$ cat config.mk
export PLATFORM = asap7
export DESIGN_NAME = mem_interface_unit_flat
export DESIGN_NICKNAME = d
export VERILOG_FILES = /design/src/rtl/mem_interface_unit_pkg.sv /design/src/rtl/iu_miu_if.sv /design/src/rtl/mem_interface_unit.sv /design/src/flat_wrapper.sv
export SDC_FILE = /design/constraint.sdc
export NUM_CORES = 1
export LEC_CHECK = 0
export ABC_AREA = 1
export BUFFER_PORTS_ARGS = -buffer_cell BUFx3_ASAP7_75t_R
export CAP_MARGIN = 20
export CORE_UTILIZATION = 35
export CORNER = BC
export DETAILED_ROUTE_END_ITERATION = 7
export HOLD_SLACK_MARGIN = 5.0
export REMOVE_ABC_BUFFERS = 1
export SYNTH_ARGS = -nofsm -noshare
export SYNTH_HDL_FRONTEND = slang
export SYNTH_SLANG_ARGS = --single-unit
$ cat constraint.sdc
# times in ps, capacitances in fF
create_clock -name clk -period 230 [get_ports clk]
set_clock_uncertainty 15 [all_clocks]
set_input_delay 46 -clock clk [delete_from_list [all_inputs] [get_ports clk]]
set_output_delay 46 -clock clk [all_outputs]
set_load 2 [all_outputs]
$ cat src/rtl/mem_interface_unit_pkg.sv
// Shared widths, depth and FSM state encoding for the memory interface unit.
package mem_interface_unit_pkg;

    localparam int unsigned ADDR_W    = 11;
    localparam int unsigned MIU_DEPTH = 2048;
    localparam int unsigned LAT_W     = 3;

    typedef enum logic [1:0] {
        IDLE    = 2'd0,
        RD_WAIT = 2'd1,
        RESPOND = 2'd2,
        RECOVER = 2'd3
    } miu_state_t;

endpackage

$ cat src/rtl/iu_miu_if.sv
// Request/response link between the instruction unit and the memory interface unit.
interface iu_miu_if #(
    parameter int unsigned ADDR_W = mem_interface_unit_pkg::ADDR_W
) ();

    logic              mem_req;
    logic              mem_we;
    logic [ADDR_W-1:0] mem_addr;
    logic [7:0]        mem_write;
    logic [7:0]        mem_read;
    logic              mem_done;

    modport miu (
        input  mem_req, mem_we, mem_addr, mem_write,
        output mem_read, mem_done
    );

    modport iu (
        output mem_req, mem_we, mem_addr, mem_write,
        input  mem_read, mem_done
    );

endinterface

$ cat src/rtl/mem_interface_unit.sv
// Executes byte loads/stores from the instruction unit against a single-port
// synchronous SRAM, flags out-of-range accesses and counts completed accesses.
module mem_interface_unit
    import mem_interface_unit_pkg::*;
#(
    parameter int unsigned MEM_DEPTH = MIU_DEPTH,
    parameter int unsigned RD_LAT    = 1,
    parameter int unsigned CNT_W     = 16
) (
    input  logic              clk,
    input  logic              resetN,
    iu_miu_if.miu             miu,
    output logic              sram_en,
    output logic              sram_we,
    output logic [ADDR_W-1:0] sram_addr,
    output logic [7:0]        sram_wdata,
    input  logic [7:0]        sram_rdata,
    output logic              miu_busy_flag,
    output logic              addr_err_flag,
    output logic [CNT_W-1:0]  rd_count,
    output logic [CNT_W-1:0]  wr_count
);

    miu_state_t        state, state_d;
    logic              mem_done_q, mem_done_d;
    logic [7:0]        mem_read_q, mem_read_d;
    logic              sram_en_d, sram_we_d;
    logic [ADDR_W-1:0] sram_addr_d;
    logic [7:0]        sram_wdata_d;
    logic              busy_d, addr_err_d;
    logic [CNT_W-1:0]  rd_count_d, wr_count_d;
    logic [LAT_W-1:0]  lat_cnt, lat_cnt_d;
    logic              we_q, we_q_d;
    logic              err_q, err_q_d;

    assign miu.mem_done = mem_done_q;
    assign miu.mem_read = mem_read_q;

    // Next-state and next-output logic; sram_addr/sram_wdata double as the latched request.
    always_comb begin
        state_d      = state;
        mem_done_d   = 1'b0;
        mem_read_d   = mem_read_q;
        sram_en_d    = 1'b0;
        sram_we_d    = 1'b0;
        sram_addr_d  = sram_addr;
        sram_wdata_d = sram_wdata;
        addr_err_d   = 1'b0;
        rd_count_d   = rd_count;
        wr_count_d   = wr_count;
        lat_cnt_d    = lat_cnt;
        we_q_d       = we_q;
        err_q_d      = err_q;

        case (state)
            IDLE: begin
                if (miu.mem_req) begin
                    we_q_d = miu.mem_we;
                    if (32'(miu.mem_addr) >= MEM_DEPTH) begin
                        err_q_d = 1'b1;
                        state_d = RESPOND;
                    end else begin
                        err_q_d      = 1'b0;
                        sram_en_d    = 1'b1;
                        sram_we_d    = miu.mem_we;
                        sram_addr_d  = miu.mem_addr;
                        sram_wdata_d = miu.mem_write;
                        if (miu.mem_we) begin
                            state_d = RESPOND;
                        end else begin
                            lat_cnt_d = LAT_W'(RD_LAT);
                            state_d   = RD_WAIT;
                        end
                    end
                end
            end
            RD_WAIT: begin
                lat_cnt_d = lat_cnt - LAT_W'(1);
                if (lat_cnt == LAT_W'(1)) begin
                    mem_read_d = sram_rdata;
                    state_d    = RESPOND;
                end
            end
            RESPOND: begin
                mem_done_d = 1'b1;
                addr_err_d = err_q;
                if (err_q) begin
                    if (!we_q) mem_read_d = 8'h00;
                end else if (we_q) begin
                    if (wr_count != {CNT_W{1'b1}}) wr_count_d = wr_count + CNT_W'(1);
                end else begin
                    if (rd_count != {CNT_W{1'b1}}) rd_count_d = rd_count + CNT_W'(1);
                end
                state_d = RECOVER;
            end
            // The initiator may still present the finished request here.
            RECOVER: state_d = IDLE;
            default: state_d = IDLE;
        endcase

        busy_d = (state_d != IDLE);
    end

    always_ff @(posedge clk or negedge resetN) begin
        if (!resetN) begin
            state         <= IDLE;
            mem_done_q    <= 1'b0;
            mem_read_q    <= 8'h00;
            sram_en       <= 1'b0;
            sram_we       <= 1'b0;
            sram_addr     <= '0;
            sram_wdata    <= 8'h00;
            miu_busy_flag <= 1'b0;
            addr_err_flag <= 1'b0;
            rd_count      <= '0;
            wr_count      <= '0;
            lat_cnt       <= '0;
            we_q          <= 1'b0;
            err_q         <= 1'b0;
        end else begin
            state         <= state_d;
            mem_done_q    <= mem_done_d;
            mem_read_q    <= mem_read_d;
            sram_en       <= sram_en_d;
            sram_we       <= sram_we_d;
            sram_addr     <= sram_addr_d;
            sram_wdata    <= sram_wdata_d;
            miu_busy_flag <= busy_d;
            addr_err_flag <= addr_err_d;
            rd_count      <= rd_count_d;
            wr_count      <= wr_count_d;
            lat_cnt       <= lat_cnt_d;
            we_q          <= we_q_d;
            err_q         <= err_q_d;
        end
    end

endmodule

$ cat src/flat_wrapper.sv
// flat-port wrapper written by rule: the top's interface ports become plain ports
module mem_interface_unit_flat import mem_interface_unit_pkg::*;
#(
    parameter int unsigned MEM_DEPTH = MIU_DEPTH,
    parameter int unsigned RD_LAT    = 1,
    parameter int unsigned CNT_W     = 16
)
  (clk, resetN, sram_en, sram_we, sram_addr, sram_wdata, sram_rdata, miu_busy_flag, addr_err_flag, rd_count, wr_count, miu_mem_req, miu_mem_we, miu_mem_addr, miu_mem_write, miu_mem_read, miu_mem_done);
  iu_miu_if #(.ADDR_W(11)) miu_i ();
  input  logic clk;
  input  logic resetN;
  output logic sram_en;
  output logic sram_we;
  output logic [ADDR_W-1:0] sram_addr;
  output logic [7:0] sram_wdata;
  input  logic [7:0] sram_rdata;
  output logic miu_busy_flag;
  output logic addr_err_flag;
  output logic [CNT_W-1:0] rd_count;
  output logic [CNT_W-1:0] wr_count;
  input wire logic [$bits(miu_i.mem_req)-1:0] miu_mem_req;
  input wire logic [$bits(miu_i.mem_we)-1:0] miu_mem_we;
  input wire logic [$bits(miu_i.mem_addr)-1:0] miu_mem_addr;
  input wire logic [$bits(miu_i.mem_write)-1:0] miu_mem_write;
  output wire logic [$bits(miu_i.mem_read)-1:0] miu_mem_read;
  output wire logic [$bits(miu_i.mem_done)-1:0] miu_mem_done;
  assign miu_i.mem_req = miu_mem_req;
  assign miu_i.mem_we = miu_mem_we;
  assign miu_i.mem_addr = miu_mem_addr;
  assign miu_i.mem_write = miu_mem_write;
  assign miu_mem_read = miu_i.mem_read;
  assign miu_mem_done = miu_i.mem_done;
  mem_interface_unit #(.MEM_DEPTH(MEM_DEPTH), .RD_LAT(RD_LAT), .CNT_W(CNT_W)) u_core (.clk(clk), .resetN(resetN), .miu(miu_i), .sram_en(sram_en), .sram_we(sram_we), .sram_addr(sram_addr), .sram_wdata(sram_wdata), .sram_rdata(sram_rdata), .miu_busy_flag(miu_busy_flag), .addr_err_flag(addr_err_flag), .rd_count(rd_count), .wr_count(wr_count));
endmodule
==> summary.md, run 1 <==
| Metric | Value |
|---|---|
| Number of storage elements in the synthesis netlist | between 60 and 70 |
| Vias in the first global route | 3847 |
| Fin crit period | between 200 and 250 ps |
| Global placer's final weighted congestion | around 0.53 |
| Worst supply voltage drop on vdd | around 6.4 mV |
| Share of the clock period used by the worst path | about 95% |
| Ranking of synthesized cells by area | DFFASRHQNx1_ASAP7_75t_R (48%), NOR2x1_ASAP7_75t_R (9.0%), INVx1_ASAP7_75t_R (6.7%), NAND2x1_ASAP7_75t_R (5.5%), AO21x1_ASAP7_75t_R (5.3%) |
| Average cell area after synthesis | roughly 0.14 µm² |
| Synthesis warning total | 1 |
| Post-DR vias/cell | ~5.4 |
| Post-detail-place hpwl | a little under 800 µm |
| Post-synth top area share | 47.9% |
| CP Launch Type | flip-flop |
| First-pass GRT wire length | approximately 1.8 mm |
| Number of buffers created by CTS | 9 |
| Overall power after layout | ~0.0018 W |
| Worst Setup Slack, final | 10.9 ps |
| # placed instances | around 640 |
| Timing-limited maximum frequency | about 4600 MHz |
| Clk sink count | roughly 70 |
| Io pins | 95 |
| Headroom to the max-slew limit | around 73% |
| Die Y | ~14 µm |
| Synthesized netlist cell count | 391 |
| Placeable Area | approximately 150 µm² |
| Global route total overflow | 0 |
| Final hold violations | 0 |
| Most frequent standard cell in the layout excluding fill and tap cells | BUFx3_ASAP7_75t_R |
| Cells along the critical path | NOR2x1 -> NAND2x1 -> NOR3x1 -> AOI21x1 -> BUFx3 -> AOI21x1 -> NOR2x1 |
| CP Capture Type | flip-flop |
| Cell at the slowest stage of the critical path | DFFASRHQNx1_ASAP7_75t_R |
| Power density of the placed cells | 24600 mW/mm² |
| Ant. Diodes | 0 |
| Average routed wire per standard cell | 1.47 µm |
| Final Instance Count excl. Fillers | between 700 and 800 |
| Filler Cell Count | a little under 800 |
| Maximum count of clock buffers along a single path | 2 |
| All-layer global routing usage | around 6.5% |
| Total wire length | 1.05 mm |
| Number of H-tree levels | 3 |
| Die W | between 10 and 15 µm |
| Fraction of final layout cells sized beyond drive strength 1 | a little over a third |
| Number of buffer and inverter stages on the critical path | 1 |
| Synthesis-to-layout area growth | 36.2% |
| Number of iterations in the first detailed-routing pass | 3 |
| Layout Nets | roughly 650 |
| Highest net fanout along the worst path | 8 |
| Port bufs | 93 |
| Status | completed |
| Placement row count | 45 |
| Clock tree from TritonCTS | done |
| Total die area | approximately 210 µm² |
| Vias | 3880 |
| Slew at the pin closest to its max-slew limit | a little under 90 ps |
| Classification of the worst setup path | reg2reg |
| Post-synth top area cell | DFFASRHQNx1_ASAP7_75t_R |
| Commonest non-fill, non-tap cells in the layout | BUFx3_ASAP7_75t_R (101), INVx1_ASAP7_75t_R (83), DFFASRHQNx1_ASAP7_75t_R (69), TIEHIx1_ASAP7_75t_R (69), BUFx2_ASAP7_75t_R (58) |
| Clock insertion delay at the later pin of the skew report | about 47 ps |
| Largest net degree at the start of global routing | 40 |
| Clock root buffer master | BUFx4_ASAP7_75t_R |
| Cell leakage power | between 30 and 40 nW |
| Pre-CTS setup slack | ~15 ps |
| ANT nets after route | 0 |
| Endpoint required time on the critical path | about 250 ps |
| Worst EP arrival | roughly 240 ps |
| Number of unique standard cell types used by synthesis | 29 |
| Number of pins exceeding their max-slew limit in the final report | 0 |
| Class of the tightest hold or removal check | in2async |
| Setup-failing EPs final | 0 |
| Kind of cell with the highest combined delay on the critical path | simple AND/OR/NAND/NOR gates |
| Synthesized cell area | approximately 55 µm² |
| Slowest Stage Delay on Critical Path | approximately 50 ps |
| Count of max-cap constraint violations | 0 |
| Final routed DRC violation total | 0 |
| Portion of the post-synthesis area used by sequential elements | a little under half |
| Detailed Route Iter0 Violations | between 50 and 60 |
| Effective utilization at floorplan | a little over a third |
| Unrepaired setup endpoints after global routing | false |
| CTS clock-pin slew for the worst setup and hold paths | roughly 19 ps |
[synthesized netlist by cell type, drive strengths merged]
| master | n |
|---|---|
| INV | 85 |
| DFFASRHQN | 69 |
| NOR2 | 60 |
| NAND2 | 40 |
| AO21 | 33 |
| OAI21 | 21 |
| XOR2 | 18 |
| AND2 | 14 |
| BUF | 12 |
| AND3 | 11 |
| AOI21 | 9 |
| NAND3 | 7 |
| NOR3 | 3 |
| AOI22 | 2 |
| OR3 | 2 |
| AND4 | 1 |
| OR4 | 1 |
| TIEHI | 1 |
| TIELO | 1 |
| XNOR2 | 1 |
[state kept, by name, indices dropped and copies added, names as in the netlist]
name and cells:
u_core.lat_cnt 3, u_core.sram_we 1, u_core.we_q 1, u_core.miu.mem_done 1
u_core.sram_en 1, u_core.wr_count 16, u_core.rd_count 16, u_core.state 2
u_core.miu_busy_flag 1, u_core.sram_addr 11, u_core.sram_wdata 8, u_core.miu.mem_read 8
[cells by family (layout without fill, tap and decap cells)]
family,Yosys count,in the layout,synth area share (%)
simple gates,139,139,24.8
buf+inv,97,263,9.24
flops,69,69,47.9
compound gates,65,65,12.2
xor+xnor,19,19,5.58
other cells,2,70,0.160
[what timing repair did]
action | in CTS | in global routing
setup buffers | 0 | 0
hold buffers | 53 | 4
gates resized for setup | 0 | 0
hold endpoints to repair | 54 | 4
[worst paths after layout]
| kind | cells past startpoint | start | slack, ps | to |
|---|---|---|---|---|
| min reg2reg | 1 | u_core.rd_count[15] | 22 | u_core.rd_count[15] |
| min | 3 | resetN | 7 | u_core.sram_addr[10] |
| max | 7 | u_core.wr_count[5] | 11 | u_core.wr_count[2] |
| min in group clk | 3 | miu_mem_we | 9 | u_core.sram_we |
| max reg2reg | 7 | u_core.wr_count[5] | 11 | u_core.wr_count[2] |
| max in group asynchronous | 3 | resetN | 154 | u_core.wr_count[4] |
[worst register-to-register path, stage by stage (launching register included)]
cell,delay [ps]
DFFASRHQNx1_ASAP7_75t_R,51
NOR2x1_ASAP7_75t_R,19
NAND2x1_ASAP7_75t_R,19
NOR3x1_ASAP7_75t_R,21
AOI21x1_ASAP7_75t_R,37
BUFx3_ASAP7_75t_R,27
AOI21x1_ASAP7_75t_R,9
NOR2x1_ASAP7_75t_R,8
[per-stage QoR]
step	TNS, ps	hold slack (ps)	util [%]	area, µm²
after floorplan	-184	14.1	-	56.3
after global routing	0	5.95	49.3	74.3
after CTS	0	5.09	49.1	74.1
after global placement	0	22.4	45.3	68.4
after detailed placement	0	22.8	45.3	68.4
final	0	7.07	49.3	74.3
[routing by layer]
metal  vias to the layer above  routed length, µm  GRT usage, %
M3                         178                510          12.7
M1                        1559                  -             -
M4                          64                 73          2.21
M2                        2077                404          13.5
M7                           -                  0             0
M5                           2                 64          3.44
M6                           0                  0             0
[layout make-up]
type	instances	area, µm²	share of cell area (%)
clock buffer	12	1.46	1.96
clock inverter	4	0.350	0.471
inverter	85	3.83	5.16
multi-input combinational	223	23.3	31.3
sequential	69	26.2	35.2
tap	90	2.62	3.53
tie	70	3.06	4.12
timing repair buffer	162	13.6	18.3
[power by group]
| part | internal, W | switching [W] |
|---|---|---|
| clock | 0.000169 | 0.000174 |
| sequential | 0.000556 | 0.000117 |
| combinational | 0.000414 | 0.000400 |
Note: power is estimated with default switching activity, not from simulation.
==> run 2: changes to the inputs <==
Settings changed: CORE_ASPECT_RATIO from default to 0.8.
==> summary.md, run 2 (synthesis results as in run 1) <==
| Metric | Value |
|---|---|
| Status | completed (unchanged) |
| Synthesis-to-layout area growth | 36.1% (was 36.2%) |
| Setup-failing EPs final | 0 (unchanged) |
| Die Y | 13.2 µm (was 14.5 µm) |
| CTS clock-pin slew for the worst setup and hold paths | 18 ps (was 19 ps) |
| Wl on M2 | 451 µm (was 404 µm) |
| Cells along the critical path | NOR2x1 -> NAND2x1 -> NOR3x1 -> AOI21x1 -> BUFx3 -> AOI21x1 -> NOR2x1 (unchanged) |
| Number of buffer and inverter stages on the critical path | 1 (unchanged) |
| Class of the tightest hold or removal check | in2reg (was in2async) |
| Count of max-cap constraint violations | 0 (unchanged) |
| Worst supply voltage drop on vdd | 9.12 mV (was 6.42 mV) |
| CTS-repair resized insts | 0 (unchanged) |
| Fraction of final layout cells sized beyond drive strength 1 | 36.1% (was 35.7%) |
| Classification of the worst setup path | reg2reg (unchanged) |
| Kind of cell with the highest combined delay on the critical path | simple AND/OR/NAND/NOR gates (unchanged) |
| Unrepaired setup endpoints after global routing | false (unchanged) |
| Clock tree from TritonCTS | done (unchanged) |
| Fin crit period | 215 ps (was 219 ps) |
| Clk sink count | 69 (unchanged) |
| Post-detail-place hpwl | 790 µm (was 791 µm) |
| Final hold violations | 0 (unchanged) |
| Maximum count of clock buffers along a single path | 2 (unchanged) |
| Slew at the pin closest to its max-slew limit | 83.2 ps (was 87.3 ps) |
| Clock insertion delay at the later pin of the skew report | 47 ps (about the same) |
| Filler Cell Count | 805 (was 790) |
| Cell at the slowest stage of the critical path | DFFASRHQNx1_ASAP7_75t_R (unchanged) |
| Vias in the first global route | 3917 (was 3847) |
| # placed instances | 636 (was 642) |
| Port bufs | 93 (unchanged) |
| Accumulated negative setup slack | 0 ps (unchanged) |
| Vias | 3964 (was 3880) |
| Largest net degree at the start of global routing | 26 (was 40) |
| Number of buffers created by CTS | 9 (unchanged) |
| M4 Wirelength | 87 µm (was 73 µm) |
| Final routed DRC violation total | 0 (unchanged) |
| Number of iterations in the first detailed-routing pass | 2 (was 3) |
| Share of the clock period used by the worst path | 93.4% (was 95.3%) |
| Global placer's final weighted congestion | 0.553 (was 0.534) |
| Highest net fanout along the worst path | 7 (was 8) |
| Fin util | 48.1% (was 49.3%) |
| Commonest non-fill, non-tap cells in the layout | BUFx3_ASAP7_75t_R (104), INVx1_ASAP7_75t_R (83), DFFASRHQNx1_ASAP7_75t_R (69), TIEHIx1_ASAP7_75t_R (69), BUFx2_ASAP7_75t_R (61) (was BUFx3_ASAP7_75t_R (101), INVx1_ASAP7_75t_R (83), DFFASRHQNx1_ASAP7_75t_R (69), TIEHIx1_ASAP7_75t_R (69), BUFx2_ASAP7_75t_R (58)) |
| Timing-limited maximum frequency | 4650 MHz (was 4560 MHz) |
| All-layer global routing usage | 6.44% (was 6.49%) |
| Detail Route M3 WL | 483 µm (was 510 µm) |
| Power density of the placed cells | 24500 mW/mm² (was 24600 mW/mm²) |
| Most frequent standard cell in the layout excluding fill and tap cells | BUFx3_ASAP7_75t_R (unchanged) |
| Number of pins exceeding their max-slew limit in the final report | 0 (unchanged) |
| Post-DR vias/cell | 5.58 (was 5.43) |
| Die W | 16.0 µm (was 14.5 µm) |
| Worst EP arrival | 233 ps (was 237 ps) |
| Registers with the most flip-flops | u_core.rd_count x16, u_core.wr_count x16, u_core.sram_addr x11 (unchanged) |
| Clock root buffer master | BUFx4_ASAP7_75t_R (unchanged) |
| Headroom to the max-slew limit | 74.0% (was 72.7%) |
| Ant. Diodes | 0 (unchanged) |
| Effective utilization at floorplan | 35.4% (was 36.2%) |
| Total die area | 210 µm² (about the same) |
| Average routed wire per standard cell | 1.49 µm (was 1.47 µm) |
| Detailed Route Iter0 Violations | 55 (was 57) |
| Worst Setup Slack, final | 15.1 ps (was 10.9 ps) |
| CP Capture Type | flip-flop (unchanged) |
| Placement row count | 41 (was 45) |
| CP Launch Type | flip-flop (unchanged) |
| Number of H-tree levels | 3 (unchanged) |
| Placeable Area | 154 µm² (was 151 µm²) |
| Layout Nets | 655 (was 651) |
| Global route total overflow | 0 (unchanged) |
| Cell leakage power | 37.5 nW (was 37.4 nW) |
| Endpoint required time on the critical path | 248 ps (about the same) |
| Slowest Stage Delay on Critical Path | 51 ps (about the same) |
| Final Instance Count excl. Fillers | 711 (was 715) |
| First-pass GRT wire length | 1.77 mm (was 1.75 mm) |
| Pre-CTS setup slack | 17.5 ps (was 15.0 ps) |
| ANT nets after route | 0 (unchanged) |
| Io pins | 95 (unchanged) |
| Total wire length | 1.06 mm (was 1.05 mm) |
## run 2: changes by cell type in the layout (fill, tap and decap cells not counted)
cell,previous run,this run
INVx3_ASAP7_75t_R,2,3
BUFx3_ASAP7_75t_R,101,104
INVx5_ASAP7_75t_R,2,0
BUFx8_ASAP7_75t_R,0,1
BUFx6f_ASAP7_75t_R,4,3
BUFx12_ASAP7_75t_R,2,1
BUFx2_ASAP7_75t_R,58,61
## run 2: final timing paths
kind,to,cells past startpoint,slack [ps],startpoint
max in group asynchronous,u_core.miu.mem_read[0],5,132,resetN
hold reg to reg,u_core.rd_count[15],1,24,u_core.rd_count[15]
hold / removal,u_core.sram_we,3,10,miu_mem_we
min in group asynchronous,u_core.rd_count[7],4,17,resetN
setup / recovery,u_core.wr_count[13],7,15,u_core.wr_count[5]
setup reg to reg,u_core.wr_count[13],7,15,u_core.wr_count[5]
## run 2: timing repair
item | in CTS | in global routing
setup endpoints to repair | 0 | 0
hold buffers | 55 | 4
setup buffers | 0 | 0
endpoints found under the hold margin | 58 | 4
## run 2: tightest hold or removal path: stages
cell	delay, ps
BUFx2_ASAP7_75t_R	10
BUFx3_ASAP7_75t_R	12
AND2x2_ASAP7_75t_R	16
## run 2: cell type report
cell class	count	area [µm²]	area share, %
Clock inverter	3	0.219	0.295
Multi-Input combinational cell	223	23.3	31.4
Inverter	85	3.83	5.16
Tie cell	70	3.06	4.12
Tap cell	82	2.39	3.22
Timing Repair Buffer	166	13.8	18.6
Clock buffer	13	1.47	1.98
Sequential cell	69	26.2	35.2
## run 2: where the power goes
part           internal, W  total [W]  switching, W
clock             0.000159   0.000323      0.000164
sequential        0.000556   0.000675      0.000118
combinational     0.000418   0.000818      0.000400
## run 2: routing by layer
metal  vias to the layer above  track usage [%]  part of all wire [%]
M1                        1567                -                     -
M2                        2180             14.6                    43
M3                         168             11.9                    46
M4                          49             3.47                   8.2
M5                           0             1.87                   3.6
M6                           0                0                     0
M7                           -                0                     0
## run 2: per-stage QoR
stage	power, W	area, µm²	hold WS (ps)
6_report	0.00182	74.3	9.57
4_1_cts	0.00183	74.0	5.11
5_1_grt	0.00189	74.3	6.67
2_1_floorplan	0.00121	56.3	14.1
3_5_place_dp	0.00149	68.3	24.1
3_3_place_gp	0.00148	68.3	22.5
==> run 3: changes to the inputs <==
Settings changed: CORE_ASPECT_RATIO 0.8 to 0.75, CTS_BUF_LIST from default to BUFx8_ASAP7_75t_R.
==> summary.md, run 3 (synthesis results as in run 1) <==
| Metric | Value |
|---|---|
| Headroom to the max-slew limit | 71.1% (was 74.0%) |
| Total die area | 210 µm² (about the same) |
| All-layer global routing usage | 6.39% (was 6.44%) |
| Maximum count of clock buffers along a single path | 2 (unchanged) |
| Slew at the pin closest to its max-slew limit | 92.3 ps (was 83.2 ps) |
| Average routed wire per standard cell | 1.52 µm (was 1.49 µm) |
| CTS clock-pin slew for the worst setup and hold paths | 13 ps (was 18 ps) |
| Die Y | 12.8 µm (was 13.2 µm) |
| Io pins | 95 (unchanged) |
| Number of buffers created by CTS | 9 (unchanged) |
| Global route total overflow | 0 (unchanged) |
| Fraction of final layout cells sized beyond drive strength 1 | 32.8% (was 36.1%) |
| Detail Route M3 WL | 438 µm (was 483 µm) |
| CP Capture Type | flip-flop (unchanged) |
| Global placer's final weighted congestion | 0.543 (was 0.553) |
| Placement row count | 39 (was 41) |
| Ant. Diodes | 0 (unchanged) |
| Port bufs | 93 (unchanged) |
| Vias | 3733 (was 3964) |
| Timing-limited maximum frequency | 4710 MHz (was 4650 MHz) |
| Largest net degree at the start of global routing | 40 (was 26) |
| Endpoint required time on the critical path | 243 ps (was 248 ps) |
| Die W | 16.4 µm (was 16.0 µm) |
| CTS-repair resized insts | 0 (unchanged) |
| Number of pins exceeding their max-slew limit in the final report | 0 (unchanged) |
| Status | completed (unchanged) |
| Effective utilization at floorplan | 36.1% (was 35.4%) |
| Most frequent standard cell in the layout excluding fill and tap cells | BUFx3_ASAP7_75t_R (unchanged) |
| Classification of the worst setup path | reg2reg (unchanged) |
| Layout Nets | 626 (was 655) |
| Worst EP arrival | 226 ps (was 233 ps) |
| Clock insertion delay at the later pin of the skew report | 41 ps (was 47 ps) |
| Wl on M2 | 433 µm (was 451 µm) |
| Post-DR vias/cell | 5.51 (was 5.58) |
| Count of max-cap constraint violations | 0 (unchanged) |
| Clk sink count | 69 (unchanged) |
| Class of the tightest hold or removal check | in2async (was in2reg) |
| Worst supply voltage drop on vdd | 7.95 mV (was 9.12 mV) |
| Fin util | 47.9% (was 48.1%) |
| Total wire length | 1.03 mm (was 1.06 mm) |
| Number of setup buffers added after CTS | 0 (unchanged) |
| Number of H-tree levels | 3 (unchanged) |
| ANT nets after route | 0 (unchanged) |
| Power density of the placed cells | 25800 mW/mm² (was 24500 mW/mm²) |
| Final Instance Count excl. Fillers | 678 (was 711) |
| Slowest Stage Delay on Critical Path | 53 ps (was 51 ps) |
| CP Launch Type | flip-flop (unchanged) |
| Synthesis-to-layout area growth | 32.9% (was 36.1%) |
| Clock root buffer master | BUFx8_ASAP7_75t_R (was BUFx4_ASAP7_75t_R) |
| Number of iterations in the first detailed-routing pass | 4 (was 2) |
| Number of buffer and inverter stages on the critical path | 0 (was 1) |
| M4 Wirelength | 133 µm (was 87 µm) |
| Post-detail-place hpwl | 804 µm (was 790 µm) |
| Cell leakage power | 36.8 nW (was 37.5 nW) |
| Registers with the most flip-flops | u_core.rd_count x16, u_core.wr_count x16, u_core.sram_addr x11 (unchanged) |
| Unrepaired setup endpoints after global routing | false (unchanged) |
| Setup-failing EPs final | 0 (unchanged) |
| Cell at the slowest stage of the critical path | DFFASRHQNx1_ASAP7_75t_R (unchanged) |
| Worst path most repeated cell | NOR2x1_ASAP7_75t_R |
| Placeable Area | 151 µm² (was 154 µm²) |
| Kind of cell with the highest combined delay on the critical path | simple AND/OR/NAND/NOR gates (unchanged) |
| Vias in the first global route | 3749 (was 3917) |
| Cells along the critical path | NOR2x2 -> NAND2x2 -> NOR2x1 -> NAND2x1 -> OAI21x1 -> NOR2x1 -> AOI21x1 (was NOR2x1 -> NAND2x1 -> NOR3x1 -> AOI21x1 -> BUFx3 -> AOI21x1 -> NOR2x1) |
| Highest net fanout along the worst path | 10 (was 7) |
| Clock tree from TritonCTS | done (unchanged) |
| Share of the clock period used by the worst path | 92.3% (was 93.4%) |
| Hold_ws | 9.78 ps (was 9.57 ps) |
| Fin crit period | 212 ps (was 215 ps) |
| Filler Cell Count | 783 (was 805) |
| First-pass GRT wire length | 1.72 mm (was 1.77 mm) |
| Final hold violations | 0 (unchanged) |
| # placed instances | 633 (was 636) |
| Final routed DRC violation total | 0 (unchanged) |
| Detailed Route Iter0 Violations | 49 (was 55) |
| Number of buffers added to fix hold violations after cts | 29 (was 55) |
| Commonest non-fill, non-tap cells in the layout | BUFx3_ASAP7_75t_R (106), INVx1_ASAP7_75t_R (84), DFFASRHQNx1_ASAP7_75t_R (69), TIEHIx1_ASAP7_75t_R (69), NOR2x1_ASAP7_75t_R (56) (was BUFx3_ASAP7_75t_R (104), INVx1_ASAP7_75t_R (83), DFFASRHQNx1_ASAP7_75t_R (69), TIEHIx1_ASAP7_75t_R (69), BUFx2_ASAP7_75t_R (61)) |
==> run 3: cell count changes in the layout (fill, tap and decap cells not counted), sizes merged <==
cell  before  now
BUF      179  147
INV       88   91
==> run 3: path summary, 6_finish.rpt <==
path / from / endpoint / slack, ps / depth (start not counted)
min in group clk: miu_mem_addr[1] / u_core.sram_addr[1] / 13 / 3
worst min-delay path: resetN / u_core.rd_count[12] / 10 / 2
max in group asynchronous: resetN / u_core.lat_cnt[2] / 124 / 3
worst min register to register: u_core.rd_count[15] / u_core.rd_count[15] / 23 / 1
worst max register to register: u_core.wr_count[0] / u_core.wr_count[5] / 18 / 7
worst max-delay path: u_core.wr_count[0] / u_core.wr_count[5] / 18 / 7
==> run 3: metrics by stage <==
step                      setup TNS [ps]  area (µm²)  worst slack [ps]  power [W]
after floorplan                     -184        56.3             -32.9    0.00121
after global placement                 0        68.2              23.0    0.00148
after detailed placement               0        68.2              19.2    0.00149
after CTS                              0        72.5              18.0    0.00189
after global routing                   0        72.5              9.35    0.00195
final                                  0        72.5              17.6    0.00187
==> run 3: where the power goes <==
group / switching, W / leakage (nW) / internal, W
logic: 0.000399 / 27.4 / 0.000410
registers: 0.000114 / 7.46 / 0.000558
clock network: 0.000183 / 1.85 / 0.000210
==> run 3: final cells by class <==
class	count	area, µm²	area share (%)
flip-flops and latches	69	26.2	36.1
multi-input cells	223	23.3	32.1
repair buffers	137	11.7	16.1
inverters	85	3.83	5.29
tie cells	70	3.06	4.22
well taps	78	2.27	3.14
clock buffers	10	1.75	2.41
clock inverters	6	0.467	0.643
==> run 3: routing by layer <==
metal  GRT usage [%]  share of wire (%)
M2              14.5                 42
M3              11.1                 43
M4              4.71                 13
M5              1.42                2.4
M6                 0                  0
M7                 0                  0
